--- src/rtl/tap_pkg.sv ---
// Shared TAP definitions: state encoding, opcode helpers and the IR capture pattern.
package tap_pkg;

    typedef enum logic [3:0] {
        ST_EX2_DR = 4'h0,
        ST_EX1_DR = 4'h1,
        ST_SH_DR  = 4'h2,
        ST_PAU_DR = 4'h3,
        ST_SEL_IR = 4'h4,
        ST_UPD_DR = 4'h5,
        ST_CAP_DR = 4'h6,
        ST_SEL_DR = 4'h7,
        ST_EX2_IR = 4'h8,
        ST_EX1_IR = 4'h9,
        ST_SH_IR  = 4'hA,
        ST_PAU_IR = 4'hB,
        ST_RTI    = 4'hC,
        ST_UPD_IR = 4'hD,
        ST_CAP_IR = 4'hE,
        ST_TLR    = 4'hF
    } tap_state_t;

    localparam logic [1:0] IR_CAPTURE = 2'b01;

    function automatic logic [31:0] bypass_op(input int unsigned ir_width);
        return (ir_width >= 32) ? 32'hFFFF_FFFF : ((32'd1 << ir_width) - 32'd1);
    endfunction

    function automatic logic [31:0] idcode_op(input int unsigned ir_width);
        return bypass_op(ir_width) - 32'd1;
    endfunction

endpackage

--- src/rtl/tap_ctrl_param_fsm.sv ---
// TAP state register and TMS-driven next-state graph; TRST_Pad forces Test-Logic-Reset.
module tap_fsm
    import tap_pkg::*;
(
    input  logic       GCLK_Pad,
    input  logic       TRST_Pad,
    input  logic       TMS_Pad,
    output logic [3:0] state_o
);

    tap_state_t state_q;

    always_ff @(posedge GCLK_Pad) begin
        if (TRST_Pad) begin
            state_q <= ST_TLR;
        end else begin
            case (state_q)
                ST_TLR:    state_q <= TMS_Pad ? ST_TLR    : ST_RTI;
                ST_RTI:    state_q <= TMS_Pad ? ST_SEL_DR : ST_RTI;
                ST_SEL_DR: state_q <= TMS_Pad ? ST_SEL_IR : ST_CAP_DR;
                ST_CAP_DR: state_q <= TMS_Pad ? ST_EX1_DR : ST_SH_DR;
                ST_SH_DR:  state_q <= TMS_Pad ? ST_EX1_DR : ST_SH_DR;
                ST_EX1_DR: state_q <= TMS_Pad ? ST_UPD_DR : ST_PAU_DR;
                ST_PAU_DR: state_q <= TMS_Pad ? ST_EX2_DR : ST_PAU_DR;
                ST_EX2_DR: state_q <= TMS_Pad ? ST_UPD_DR : ST_SH_DR;
                ST_UPD_DR: state_q <= TMS_Pad ? ST_SEL_DR : ST_RTI;
                ST_SEL_IR: state_q <= TMS_Pad ? ST_TLR    : ST_CAP_IR;
                ST_CAP_IR: state_q <= TMS_Pad ? ST_EX1_IR : ST_SH_IR;
                ST_SH_IR:  state_q <= TMS_Pad ? ST_EX1_IR : ST_SH_IR;
                ST_EX1_IR: state_q <= TMS_Pad ? ST_UPD_IR : ST_PAU_IR;
                ST_PAU_IR: state_q <= TMS_Pad ? ST_EX2_IR : ST_PAU_IR;
                ST_EX2_IR: state_q <= TMS_Pad ? ST_UPD_IR : ST_SH_IR;
                ST_UPD_IR: state_q <= TMS_Pad ? ST_SEL_DR : ST_RTI;
                default:   state_q <= ST_TLR;
            endcase
        end
    end

    assign state_o = state_q;

endmodule

--- src/rtl/tap_ctrl_param.sv ---
// Parametrised TAP controller: IR, BYPASS, user DRs with update strobes, optional IDCODE.
// Define TAP_IDCODE_EN to build the 32-bit IDCODE register and make it the reset instruction.
module tap_ctrl_param
    import tap_pkg::*;
#(
    parameter int          IR_WIDTH     = 4,
    parameter int          DR_WIDTH     = 8,
    parameter int          NUM_DR       = 2,
    parameter logic [31:0] IDCODE_VALUE = 32'h0000_0001
) (
    input  logic                       GCLK_Pad,
    input  logic                       TRST_Pad,
    input  logic                       TMS_Pad,
    input  logic                       TDI_Pad,
    output logic                       TDO_Pad,
    output logic [3:0]                 state_obs_Pad,
    output logic [IR_WIDTH-1:0]        ir_out,
    input  logic [NUM_DR*DR_WIDTH-1:0] dr_capture_data,
    output logic [DR_WIDTH-1:0]        dr_update_data,
    output logic [NUM_DR-1:0]          dr_update_strb
);

    localparam logic [31:0]         BYP_OP32 = bypass_op(IR_WIDTH);
    localparam logic [31:0]         IDC_OP32 = idcode_op(IR_WIDTH);
    localparam logic [IR_WIDTH-1:0] BYP_OP   = BYP_OP32[IR_WIDTH-1:0];
    localparam logic [IR_WIDTH-1:0] IDC_OP   = IDC_OP32[IR_WIDTH-1:0];
    localparam logic [IR_WIDTH-1:0] IR_CAP   = IR_WIDTH'(IR_CAPTURE);
    localparam logic [IR_WIDTH-1:0] NUM_DR_L = IR_WIDTH'(NUM_DR);
`ifdef TAP_IDCODE_EN
    localparam logic [IR_WIDTH-1:0] RESET_IR = IDC_OP;
`else
    localparam logic [IR_WIDTH-1:0] RESET_IR = BYP_OP;
`endif

    if (IDCODE_VALUE[0] != 1'b1 || IR_WIDTH < 2) begin : g_param_check
        $error("tap_ctrl_param: IDCODE_VALUE[0] must be 1 and IR_WIDTH at least 2");
    end

    logic [3:0]          fsm_state;
    tap_state_t          state;
    logic [IR_WIDTH-1:0] ir_q;
    logic [IR_WIDTH-1:0] ir_shift_q;
    logic [DR_WIDTH-1:0] user_shift_q;
    logic                bypass_q;
    logic                sel_user;
    logic                sel_bypass;
    logic [DR_WIDTH-1:0] user_cap;
    logic [DR_WIDTH-1:0] cap_arr [NUM_DR];
    logic                tdo;
`ifdef TAP_IDCODE_EN
    logic [31:0]         idcode_q;
    logic                sel_idcode;
`endif

    tap_fsm u_fsm (
        .GCLK_Pad (GCLK_Pad),
        .TRST_Pad (TRST_Pad),
        .TMS_Pad  (TMS_Pad),
        .state_o  (fsm_state)
    );

    assign state         = tap_state_t'(fsm_state);
    assign state_obs_Pad = fsm_state;
    assign ir_out        = (state == ST_TLR) ? RESET_IR : ir_q;

    // Decode always works from the active instruction, so TLR sees the reset opcode at once.
    assign sel_user = (ir_out < NUM_DR_L);
`ifdef TAP_IDCODE_EN
    assign sel_idcode = (ir_out == IDC_OP);
    assign sel_bypass = !sel_user && !sel_idcode;
`else
    assign sel_bypass = !sel_user;
`endif

    for (genvar gi = 0; gi < NUM_DR; gi++) begin : g_user_dr
        assign cap_arr[gi]        = dr_capture_data[gi*DR_WIDTH +: DR_WIDTH];
        assign dr_update_strb[gi] = (state == ST_UPD_DR) && sel_user && (ir_out == IR_WIDTH'(gi));
    end

    always_comb begin
        user_cap = '0;
        for (int k = 0; k < NUM_DR; k++) begin
            if (ir_out == IR_WIDTH'(k)) user_cap = cap_arr[k];
        end
    end

    always_ff @(posedge GCLK_Pad) begin
        if (TRST_Pad) begin
            ir_q         <= RESET_IR;
            ir_shift_q   <= '0;
            user_shift_q <= '0;
            bypass_q     <= 1'b0;
`ifdef TAP_IDCODE_EN
            idcode_q     <= '0;
`endif
        end else begin
            case (state)
                ST_TLR:    ir_q       <= RESET_IR;
                ST_CAP_IR: ir_shift_q <= IR_CAP;
                ST_SH_IR:  ir_shift_q <= {TDI_Pad, ir_shift_q[IR_WIDTH-1:1]};
                ST_UPD_IR: ir_q       <= ir_shift_q;
                ST_CAP_DR: begin
                    if (sel_user)   user_shift_q <= user_cap;
                    if (sel_bypass) bypass_q     <= 1'b0;
`ifdef TAP_IDCODE_EN
                    if (sel_idcode) idcode_q     <= IDCODE_VALUE;
`endif
                end
                ST_SH_DR: begin
                    if (sel_user)   user_shift_q <= {TDI_Pad, user_shift_q[DR_WIDTH-1:1]};
                    if (sel_bypass) bypass_q     <= TDI_Pad;
`ifdef TAP_IDCODE_EN
                    if (sel_idcode) idcode_q     <= {TDI_Pad, idcode_q[31:1]};
`endif
                end
                default: ;
            endcase
        end
    end

    always_comb begin
        tdo = 1'b0;
        if (state == ST_SH_IR) begin
            tdo = ir_shift_q[0];
        end else if (state == ST_SH_DR) begin
            if (sel_user)   tdo = user_shift_q[0];
`ifdef TAP_IDCODE_EN
            else if (sel_idcode) tdo = idcode_q[0];
`endif
            else            tdo = bypass_q;
        end
    end

    assign TDO_Pad        = tdo;
    assign dr_update_data = user_shift_q;

endmodule

--- config.mk ---
export PLATFORM = asap7
export DESIGN_NAME = tap_ctrl_param
export DESIGN_NICKNAME = d
export VERILOG_FILES = /design/src/rtl/tap_pkg.sv /design/src/rtl/tap_ctrl_param_fsm.sv /design/src/rtl/tap_ctrl_param.sv
export SDC_FILE = /design/constraint.sdc
export NUM_CORES = 1
export LEC_CHECK = 0
export BUFFER_PORTS_ARGS = -buffer_cell BUFx2_ASAP7_75t_R
export CORE_UTILIZATION = 50
export CORNER = BC
export DETAILED_ROUTE_END_ITERATION = 7
export PLACE_DENSITY = 0.75
export SYNTH_ARGS = -nofsm -noshare
export SYNTH_HDL_FRONTEND = slang
export SYNTH_SLANG_ARGS = --single-unit
--- constraint.sdc ---
# times in ps, capacitances in fF
create_clock -name GCLK_Pad -period 427 [get_ports GCLK_Pad]
set_input_delay 42.7 -clock GCLK_Pad [delete_from_list [all_inputs] [get_ports GCLK_Pad]]
set_output_delay 42.7 -clock GCLK_Pad [all_outputs]
set_load 1 [all_outputs]
Word-level counts from Yosys, hierarchy flattened --
Index checks and enable logic that the tools add are counted.
Cells by class: magnitude comparators 1, equal/unequal tests 20, mux-type cells 27, reductions and logical operators 13
Operators by type and width (number):
- case mux 4 bit (12 select lines) | 1
- equality test 4 bit, second input constant | 8
- two-way mux 8 bit | 4
- equality test 4 x 3 -> 1 bit, second input constant | 4
- case mux 4 bit (2 select lines) | 2
- case mux 8 bit (2 select lines) | 1
- two-way mux 2 bit | 6
- two-way mux 3 bit | 4
- equality test 4 x 1 -> 1 bit, second input constant | 2
- equality test 4 x 2 -> 1 bit, second input constant | 2
- logical NOT 4 bit | 2
- two-way mux 4 bit | 2
- inequality test 2 bit, second input constant | 4
- two-way mux 1 bit | 6
- AND reduction 3 bit | 2
- nonzero test 2 bit | 3
- < comparator 4 x 2 -> 1 bit, second input constant | 1
- OR reduction 2 bit | 2
- logical AND 1 bit | 3
- OR reduction 3 bit | 1
- case mux 1 bit (2 select lines) | 1
Storage, ports and cells: register bits 21, input port bits 20, output and inout bits 19, logic and storage cells 66

Logic depth before layout (Yosys ltp) --
Gate-level depths: netlist (run 1).
word-level depth 7, gate-level depth with buffers 7, depth with buffers taken out 5

Cells and area by module --
Synthesis (run 1) repeated with hierarchy kept, for this count alone.
Unflattened totals: cell total of the unflattened synthesis 169, area total of the unflattened synthesis 19.362 um^2
Modules (own cells, without submodules):
- tap_ctrl_param | instances 1, cells each 142, area each 16.198 um^2, seq. area each 4.957 um^2
- tap_fsm | instances 1, cells each 27, area each 3.164 um^2, seq. area each 1.166 um^2

Worst setup path after synthesis (run 1) --
OpenSTA, ideal clock, no wires.
kind flip-flop to output port, from register u_fsm.state_q[3] (netlist: u_fsm.state_o[3]), to output port TDO_Pad, data arrival time 163.9 ps, data required time 384.3 ps, setup slack 220.4 ps, stages on the path, launching flop included 8, path buffers 2, cell sequence DFFHQNx1 -> BUFx6f -> OR4x2 -> AND4x2 -> BUFx6f -> INVx2 -> NAND2x1 -> AO32x1
Between the ends: word-level cells in the longest chain between the ends 6, elaborated cells between the ends (all ways) 8, those cells by class order compare (1); eq/ne (3); mux (4)
Ends and longest elaborated chain:
- start: declaration | RTL line tap_ctrl_param_fsm.sv:11 | tap_state_t state_q;
- start signal: assignment | RTL line tap_ctrl_param_fsm.sv:18 | ST_TLR: state_q <= TMS_Pad ? ST_TLR : ST_RTI;
- start signal: assignment | RTL line tap_ctrl_param_fsm.sv:19 | ST_RTI: state_q <= TMS_Pad ? ST_SEL_DR : ST_RTI;
- start signal: assignment | RTL line tap_ctrl_param_fsm.sv:20 | ST_SEL_DR: state_q <= TMS_Pad ? ST_SEL_IR : ST_CAP_DR;
- equality test 4 bit | RTL line tap_ctrl_param.sv:64 | assign ir_out = (state == ST_TLR) ? RESET_IR : ir_q;
- two-way mux 4 bit | RTL line tap_ctrl_param.sv:64
- < comparator 4 x 2 -> 1 bit | RTL line tap_ctrl_param.sv:67 | assign sel_user = (ir_out < NUM_DR_L);
- two-way mux 1 bit | RTL line tap_ctrl_param.sv:126 | if (sel_user) tdo = user_shift_q[0];
- two-way mux 1 bit | RTL line tap_ctrl_param.sv:125 | end else if (state == ST_SH_DR) begin
- two-way mux 1 bit (*) | RTL line tap_ctrl_param.sv:123 | if (state == ST_SH_IR) begin
- end: declaration | RTL line tap_ctrl_param.sv:15 | output logic TDO_Pad,
Every way passes the cells marked *; elsewhere a longest branch is shown, timed or not.

Final worst setup path (run 1) --
from register u_fsm.state_q[2] (netlist: u_fsm.state_o[2]), to output port TDO_Pad
The elaborated chain is that of the path after synthesis.

==> run summary, run 1 <==
post-synthesis simple-gate area fraction = 29.44%
FF-to-FF End = dr_update_data[7]
area share of fa/ha/maj cells after synthesis = 0%
crit path from = u_fsm.state_o[2]
final setup vio count = 0
clock slew at reported path FFs = 28 ps
Hold WC Path Type = in -> reg
Tot GR Track Use = 7.272%
CP max FO = 18
vias in the first global route = 1502
drt via density = 6.316
IO Port Bufs = 38
synth unique cells = 26
Cell Area, Synth = 18.87 um^2
top-area cell type share of the netlist area = 32.46%
post-CTS resize count = 0
M3 routed wirelength = 181 um
final WL = 376 um
Hold Buf Count CTS = 0
syn_nets = 179
CP peak stage delay = 74 ps
final hold vios = 0
Syn Area/Cell = 0.1187 um^2
Synth area leaders = DFFHQNx1 (32%), NAND2x1 (11%), AO21x1 (9.3%)
Post-route DRC = 0
Primary FF master, synth = DFFHQNx1
Slew Viols, Final = 0
post-route ant nets = 0
Fin Setup TNS = 0 ps
antenna fix cells = 0
largest net degree at the start of global routing = 19
Cells after Synth = 159
largest family of logic cells by synthesized area = simple AND/OR/NAND/NOR gates
first-pass GRT wire length = 636 um
detailed placement HPWL = 287.9 um
RSZ-0062 raised after global routing = false
Fillers = 214
R2R depth = 5
clock skew = 3.357 ps
Period Utilization, post-route = 68.11%
FP Rows = 22
synthesized flop and latch total = 21
transition time of the tightest slew-check pin = 92.53 ps
Post-synth ARST share = 0%
startpoint class of the critical path = register
P&R area growth vs syn = 16.92%
Setup crit end kind = primary output
final RePlAce weighted congestion = 0.4928
HP Start = TMS_Pad
reg2reg start = u_fsm.state_o[2]
Synth area leader = DFFHQNx1
starting DRC count in detailed routing = 53
Final min period = 290.8 ps
Syn. warnings = 1
WS Path Type = reg -> out
Num Clock Sinks = 21
critical path cell sequence = OR4x2 -> AND4x2 -> INVx2 -> NAND2x1 -> AO32x1 -> BUFx2
Compound-Gate Fraction of Synth Area = 26.66%
clock root cell = BUFx2
WL/cell = 1.607 um
Worst EP required = 384 ps
clock network latency to the later pin of the worst-skew pair = 35 ps
Pleak = 14.04 nW
core area = 36.25 um^2
M4 routed WL = 37 um
post-CTS setup buffer count = 0
sequential share of the synthesized area = 32.46%
Die H = 8.142 um
capture point of the worst path = TDO_Pad
IR drop worst, VDD = 1.977 mV
DR vias = 1478
CTS tree = done
CTS H-tree lvls = 1
XOR/XNOR Fraction of Synth Area = 0%
Die Footprint = 66.29 um^2
worst reg-to-reg setup slack = 198 ps
First-pass DRT Iterations = 2
Synth top cells by count = NAND2x1 (24), DFFHQNx1 (21), AO21x1 (20), INVx1 (14), NOR2x1 (12)
clk buf depth = 2
total gr overflow = 0
I/O pin count = 39
status = finished clean
initial core utilization = 52.05%
fin nets = 211
Worst Path Arrival = 248 ps
Max-Cap Viols = 0
Slew HR = 71.08%
fraction of layout instances using a drive strength above 1 = 35.26%
most numerous cell in the Yosys netlist = NAND2x1
power per cell area = 8262 mW/mm^2
Util after Layout = 60.86%
FMAX = 3438 MHz
Slowest cell on crit path = DFFHQNx1
CTS buffer count = 3
M2 wire length = 140 um
die width = 8.142 um
-- state kept, by name (all words and copies together), names as in the netlist --
signal and flops:
dr_update_data 8, ir_q 4, ir_shift_q 4, bypass_q 1, u_fsm.state_o 4
-- cells by family after synthesis --
family          Yosys count
simple gates             61
compound gates           48
flops                    21
buf+inv                  29
-- worst min-delay path by stage --
stage                         to  cells past startpoint  slack (ps)
6_report        u_fsm.state_o[0]                      2          23
5_1_grt         u_fsm.state_o[0]                      2          22
4_1_cts         u_fsm.state_o[0]                      2          23
3_5_place_dp       ir_shift_q[0]                      1          43
3_3_place_gp   dr_update_data[7]                      1          43
2_1_floorplan  dr_update_data[7]                      1          40
-- per-layer routing --
metal,vias up,global-route usage [%],part of all wire [%]
M2,747,15.63,37
M3,102,15.01,48
M5,0,2.534,4.3
M4,22,2.167,9.8
M7,-,0,0
M1,607,-,-
M6,0,0,0
-- stage by stage --
step / cells / instance area (um^2) / total power [mW] / hold slack, ps / setup slack, ps
6_report: 234 / 22.06 / 0.1823 / 22.65 / 136.2
5_1_grt: 234 / 22.06 / 0.1872 / 22.41 / 129.6
4_1_cts: 234 / 22.06 / 0.1826 / 22.52 / 137.0
3_5_place_dp: 230 / 21.61 / 0.1358 / 43.34 / 179.2
3_3_place_gp: 230 / 21.61 / 0.1353 / 43.20 / 183.0
2_1_floorplan: 159 / 18.87 / 0.1286 / 40.47 / 220.4
-- critical path, delay by kind of cell (launching register included) --
kind | cells | cell delay [ps]
flops | 1 | 74
buf+inv | 2 | 26
simple gates | 3 | 87
compound gates | 1 | 22
-- where the power goes --
group	internal, mW	total [mW]	switching (mW)
Sequential	0.0791	0.0884	0.00930
Clock	0.0254	0.0492	0.0237
Combinational	0.0231	0.0447	0.0216
-- final cells by class --
class | count | area [um^2] | share of cell area [%]
tap | 44 | 1.283 | 5.816
inverter | 18 | 0.8456 | 3.833
multi-input combinational | 109 | 10.59 | 47.98
timing repair buffer | 38 | 2.770 | 12.56
sequential | 21 | 6.124 | 27.76
clock buffer | 4 | 0.4520 | 2.049
-- layout by cell type (no fill, tap or decap) --
cell	n
AOI21x1	3
AOI211x1	2
OAI21x1	1
AND4x2	1
AND5x1	2
OR3x4	2
OR4x1	1
BUFx2	41
OR3x1	4
AND2x2	4
AO21x1	20
NOR2x1	12
OR2x2	1
OA211x2	1
INVx2	4
NAND2x1	24
BUFx12	1
AO32x1	8
AND3x1	9
AO221x1	2
INVx1	14
OR4x2	1
OA21x2	11
DFFHQNx1	21
Note: power is estimated with default switching activity, not from simulation.
==> run 2: changes to the inputs <==
==> constraint.sdc (replaced) <==
# times in ps, capacitances in fF
create_clock -name GCLK_Pad -period 280 [get_ports GCLK_Pad]
set_input_delay 28 -clock GCLK_Pad [delete_from_list [all_inputs] [get_ports GCLK_Pad]]
set_output_delay 28 -clock GCLK_Pad [all_outputs]
set_load 1 [all_outputs]
==> run 2 against run 1 <==
Global-route usage increased by 0.16 points. Clock skew decreased by 0.21 ps. Final area increased by 1.2%. Clock power increased by 51%. Via count increased by 2.4%. Largest power group unchanged. Power increased by 54%. Combinational power increased by 72%. Hold slack got worse by 15 ps.
==> run summary, run 2 (synthesized netlist as in run 1, its figures left out) <==
startpoint class of the critical path = register
Num Clock Sinks = 21
Final min period = 259.4 ps
CP max FO = 14
Worst Path Arrival = 231 ps
fin nets = 214
IO Port Bufs = 38
Die H = 8.142 um
CTS tree = done
share of total power in the clock network = 26.6%
final hold vios = 0
Sequential Power Share = 45.9%
Hold WC Path Type = in -> reg
reg2reg start = u_fsm.state_o[2]
P&R area growth vs syn = 18.31%
FMAX = 3856 MHz
Period Utilization, post-route = 92.63%
crit path from = u_fsm.state_o[2]
combinational fraction of design power = 27.5%
Worst EP required = 252 ps
final WL = 383 um
Pleak = 14.27 nW
final setup vio count = 0
antenna fix cells = 0
transition time of the tightest slew-check pin = 70.47 ps
Sw Share = 29.89%
power per cell area = 12540 mW/mm^2
fraction of layout instances using a drive strength above 1 = 36.27%
final RePlAce weighted congestion = 0.4986
IR drop worst, VDD = 4.451 mV
Setup crit end kind = primary output
I/O pin count = 39
first-pass GRT wire length = 625 um
largest net degree at the start of global routing = 17
vias in the first global route = 1495
Hold Buf Count CTS = 0
switching pwr = 0.08370 mW
post-CTS resize count = 0
most frequent cells in the layout = BUFx2 (41), NAND2x1 (24), DFFHQNx1 (21)
Die Footprint = 66.29 um^2
clock skew = 3.152 ps
total gr overflow = 0
P_int = 0.1963 mW
post-route ant nets = 0
core area = 36.25 um^2
clock root cell = BUFx2
clock network latency to the later pin of the worst-skew pair = 35 ps
starting DRC count in detailed routing = 52
R2R depth = 5
Util after Layout = 61.58%
DR vias = 1514
worst reg-to-reg setup slack = 65 ps
CP peak stage delay = 62 ps
FF-to-FF End = dr_update_data[7]
FP Rows = 22
capture point of the worst path = TDO_Pad
Post-route DRC = 0
Max-Cap Viols = 0
post-CTS setup buffer count = 0
die width = 8.142 um
Fin Setup TNS = 0 ps
status = finished clean
critical path cell sequence = OR4x2 -> AND4x2 -> INVx2 -> NAND2x1 -> AO32x1 -> BUFx2
Slowest cell on crit path = DFFHQNx1
drt via density = 6.388
Slew Viols, Final = 0
WL/cell = 1.616 um
WS Path Type = reg -> out
CTS buffer count = 3
Slew HR = 77.98%
CTS H-tree lvls = 1
detailed placement HPWL = 295.7 um
max reg flops = 8
First-pass DRT Iterations = 2
most common cell after layout, fill and taps aside = BUFx2
clock slew at reported path FFs = 27 ps
Tot GR Track Use = 7.429%
RSZ-0062 raised after global routing = false
initial core utilization = 52.05%
clk buf depth = 2
run 2: worst max-delay path: cells and delay by family (launching register included):
family,cells,cell delay (ps)
AO/OA/AOI/OAI,1,21
AND/OR/NAND/NOR,3,85
buffers and inverters,2,25
flip-flops,1,62
run 2: cell type report:
class	instances	area, um^2
Timing Repair Buffer	41	3.033
Tap cell	44	1.283
Clock buffer	4	0.4520
Inverter	18	0.8456
Fill cell	224	13.92
Multi-Input combinational cell	109	10.59
Sequential cell	21	6.124
run 2: worst min-delay path by stage:
| stage | slack, ps | cells past startpoint | from | to |
|---|---|---|---|---|
| 2_1_floorplan | 34 | 1 | TMS_Pad | u_fsm.state_o[0] |
| 3_3_place_gp | 43 | 1 | dr_update_data[7] | dr_update_data[7] |
| 3_5_place_dp | 44 | 1 | dr_update_data[7] | dr_update_data[7] |
| 4_1_cts | 7 | 2 | TMS_Pad | u_fsm.state_o[0] |
| 5_1_grt | 5 | 2 | TMS_Pad | u_fsm.state_o[0] |
| 6_report | 7 | 2 | TMS_Pad | u_fsm.state_o[0] |
run 2: power groups by stage:
stage,sequential (mW),combinational (mW),clock [mW]
6_report,0.129,0.0769,0.0745
3_3_place_gp,0.133,0.0761,0
4_1_cts,0.129,0.0769,0.0755
5_1_grt,0.129,0.0802,0.0787
3_5_place_dp,0.133,0.0766,0
2_1_floorplan,0.129,0.0668,0
run 2: metrics by stage:
stage | setup WS, ps | instances | power [mW] | hold slack, ps | instance area, um^2
after detailed placement | 63.04 | 233 | 0.2096 | 43.96 | 21.87
after CTS | 19.54 | 237 | 0.2809 | 7.139 | 22.32
after floorplan | 88.11 | 159 | 0.1961 | 33.88 | 18.87
final | 20.65 | 237 | 0.2800 | 7.459 | 22.32
after global placement | 66.73 | 233 | 0.2090 | 43.43 | 21.87
after global routing | 11.54 | 237 | 0.2879 | 4.845 | 22.32
run 2: routing by layer:
layer | up-vias | GRT usage, % | wire length, um
M1 | 613 | - | -
M2 | 779 | 15.11 | 140
M3 | 98 | 15.06 | 181
M4 | 24 | 2.786 | 39
M5 | 0 | 3.379 | 21
M6 | 0 | 0 | 0
M7 | - | 0 | 0
==> run 3: changes to the inputs <==
--- a/config.mk
+++ b/config.mk
@@ -8,6 +8,7 @@
 export BUFFER_PORTS_ARGS = -buffer_cell BUFx2_ASAP7_75t_R
 export CORE_UTILIZATION = 50
 export CORNER = BC
+export CTS_BUF_LIST = BUFx8_ASAP7_75t_R
 export DETAILED_ROUTE_END_ITERATION = 7
 export PLACE_DENSITY = 0.75
 export SYNTH_ARGS = -nofsm -noshare
==> run 3 against run 2 <==
Sequential cell count stayed put. Power up 4.8%. Register-to-register slack gained 3 ps. Non-clock buffer count unchanged. Critical endpoint unchanged.
==> run summary, run 3 (synthesized netlist as in run 1, its figures left out) <==
status = finished clean
die width = 8.142 um
most frequent cells in the layout = BUFx2 (38), NAND2x1 (24), DFFHQNx1 (21)
dpl cells = 233
IO Port Bufs = 38
most common cell after layout, fill and taps aside = BUFx2
clock root cell = BUFx8
fin nets = 214
max reg flops = 8
post-route insts no fill = 237
CTS H-tree lvls = 1
Hold Buf Count CTS = 0
post-route ant nets = 0
Slew HR = 77.70%
post-CTS resize count = 0
Tot GR Track Use = 7.309%
P&R area growth vs syn = 19.01%
Period Utilization, post-route = 90.78%
Num Clock Sinks = 21
clk buf depth = 2
clock skew = 1.629 ps
vias in the first global route = 1500
startpoint class of the critical path = register
Pleak = 14.40 nW
CTS buffer count = 3
final RePlAce weighted congestion = 0.4986
Worst Path Arrival = 226 ps
RSZ-0062 raised after global routing = false
power per cell area = 13070 mW/mm^2
transition time of the tightest slew-check pin = 71.36 ps
antenna fix cells = 0
CP max FO = 14
DR vias = 1530
Post-route DRC = 0
final setup vio count = 0
IR drop worst, VDD = 4.944 mV
Die Footprint = 66.29 um^2
Max-Cap Viols = 0
FP Rows = 22
Hold WC Path Type = in -> reg
FMAX = 3934 MHz
Fin Setup TNS = 0 ps
detailed placement HPWL = 295.7 um
final WL = 384 um
largest net degree at the start of global routing = 17
fraction of layout instances using a drive strength above 1 = 36.27%
Die H = 8.142 um
Final min period = 254.2 ps
total gr overflow = 0
CTS tree = done
initial core utilization = 52.05%
drt via density = 6.456
post-CTS setup buffer count = 0
clock network latency to the later pin of the worst-skew pair = 34 ps
worst reg-to-reg setup slack = 68 ps
I/O pin count = 39
Fillers = 224
Worst EP required = 252 ps
starting DRC count in detailed routing = 51
clock slew at reported path FFs = 12 ps
First-pass DRT Iterations = 4
first-pass GRT wire length = 623 um
Slew Viols, Final = 0
WL/cell = 1.620 um
Setup crit end kind = primary output
core area = 36.25 um^2
final hold vios = 0
WS Path Type = reg -> out
-- run 3: cell count changes in the layout (fill, tap and decap cells not counted), sizes merged --
cell / before / now
BUF: 45 / 44
INV: 18 / 19
-- run 3: metrics by stage --
step / hold slack [ps] / worst slack, ps / cell area [um^2] / power, mW / utilization [%]
floorplan: 33.88 / 88.11 / 18.87 / 0.1961 / -
global placement: 43.43 / 66.73 / 21.87 / 0.2090 / 60.34
detailed placement: 43.96 / 63.04 / 21.87 / 0.2096 / 60.34
CTS: 11.24 / 25.10 / 22.45 / 0.2946 / 61.95
global route: 10.80 / 19.03 / 22.45 / 0.3007 / 61.95
finish: 11.67 / 25.83 / 22.45 / 0.2935 / 61.95
-- run 3: critical path: stages (launching register included) --
cell	delay, ps
DFFHQNx1	59
OR4x2	47
AND4x2	32
INVx2	11
NAND2x1	6
AO32x1	21
BUFx2	14
-- run 3: per-layer routing --
metal | part of all wire, % | wire length (um) | up-vias | global-route usage, %
M6 | 0 | 0 | 0 | 0
M1 | - | - | 613 | -
M5 | 5.5 | 21 | 0 | 2.989
M3 | 48 | 184 | 96 | 15.35
M7 | 0 | 0 | - | 0
M2 | 38 | 144 | 799 | 14.83
M4 | 9.1 | 35 | 22 | 2.415
-- run 3: path summary, 6_finish.rpt --
| check | startpoint | to | depth (start not counted) |
|---|---|---|---|
| worst max-delay path | u_fsm.state_o[2] | TDO_Pad | 6 |
| worst max register to register | u_fsm.state_o[2] | dr_update_data[7] | 5 |
| worst min-delay path | TMS_Pad | u_fsm.state_o[0] | 2 |
| worst min register to register | dr_update_data[7] | dr_update_data[7] | 1 |
-- run 3: power breakdown --
group          switching [mW]  internal [mW]
clock                  0.0369         0.0498
sequential            0.00796          0.122
combinational          0.0403         0.0370
-- run 3: area by class of cell --
class	instances	area, um^2	area share (%)
Multi-Input combinational cell	109	10.59	47.14
Clock buffer	3	0.5249	2.338
Clock inverter	1	0.05832	0.2597
Inverter	18	0.8456	3.766
Timing Repair Buffer	41	3.033	13.51
Sequential cell	21	6.124	27.27
Tap cell	44	1.283	5.714
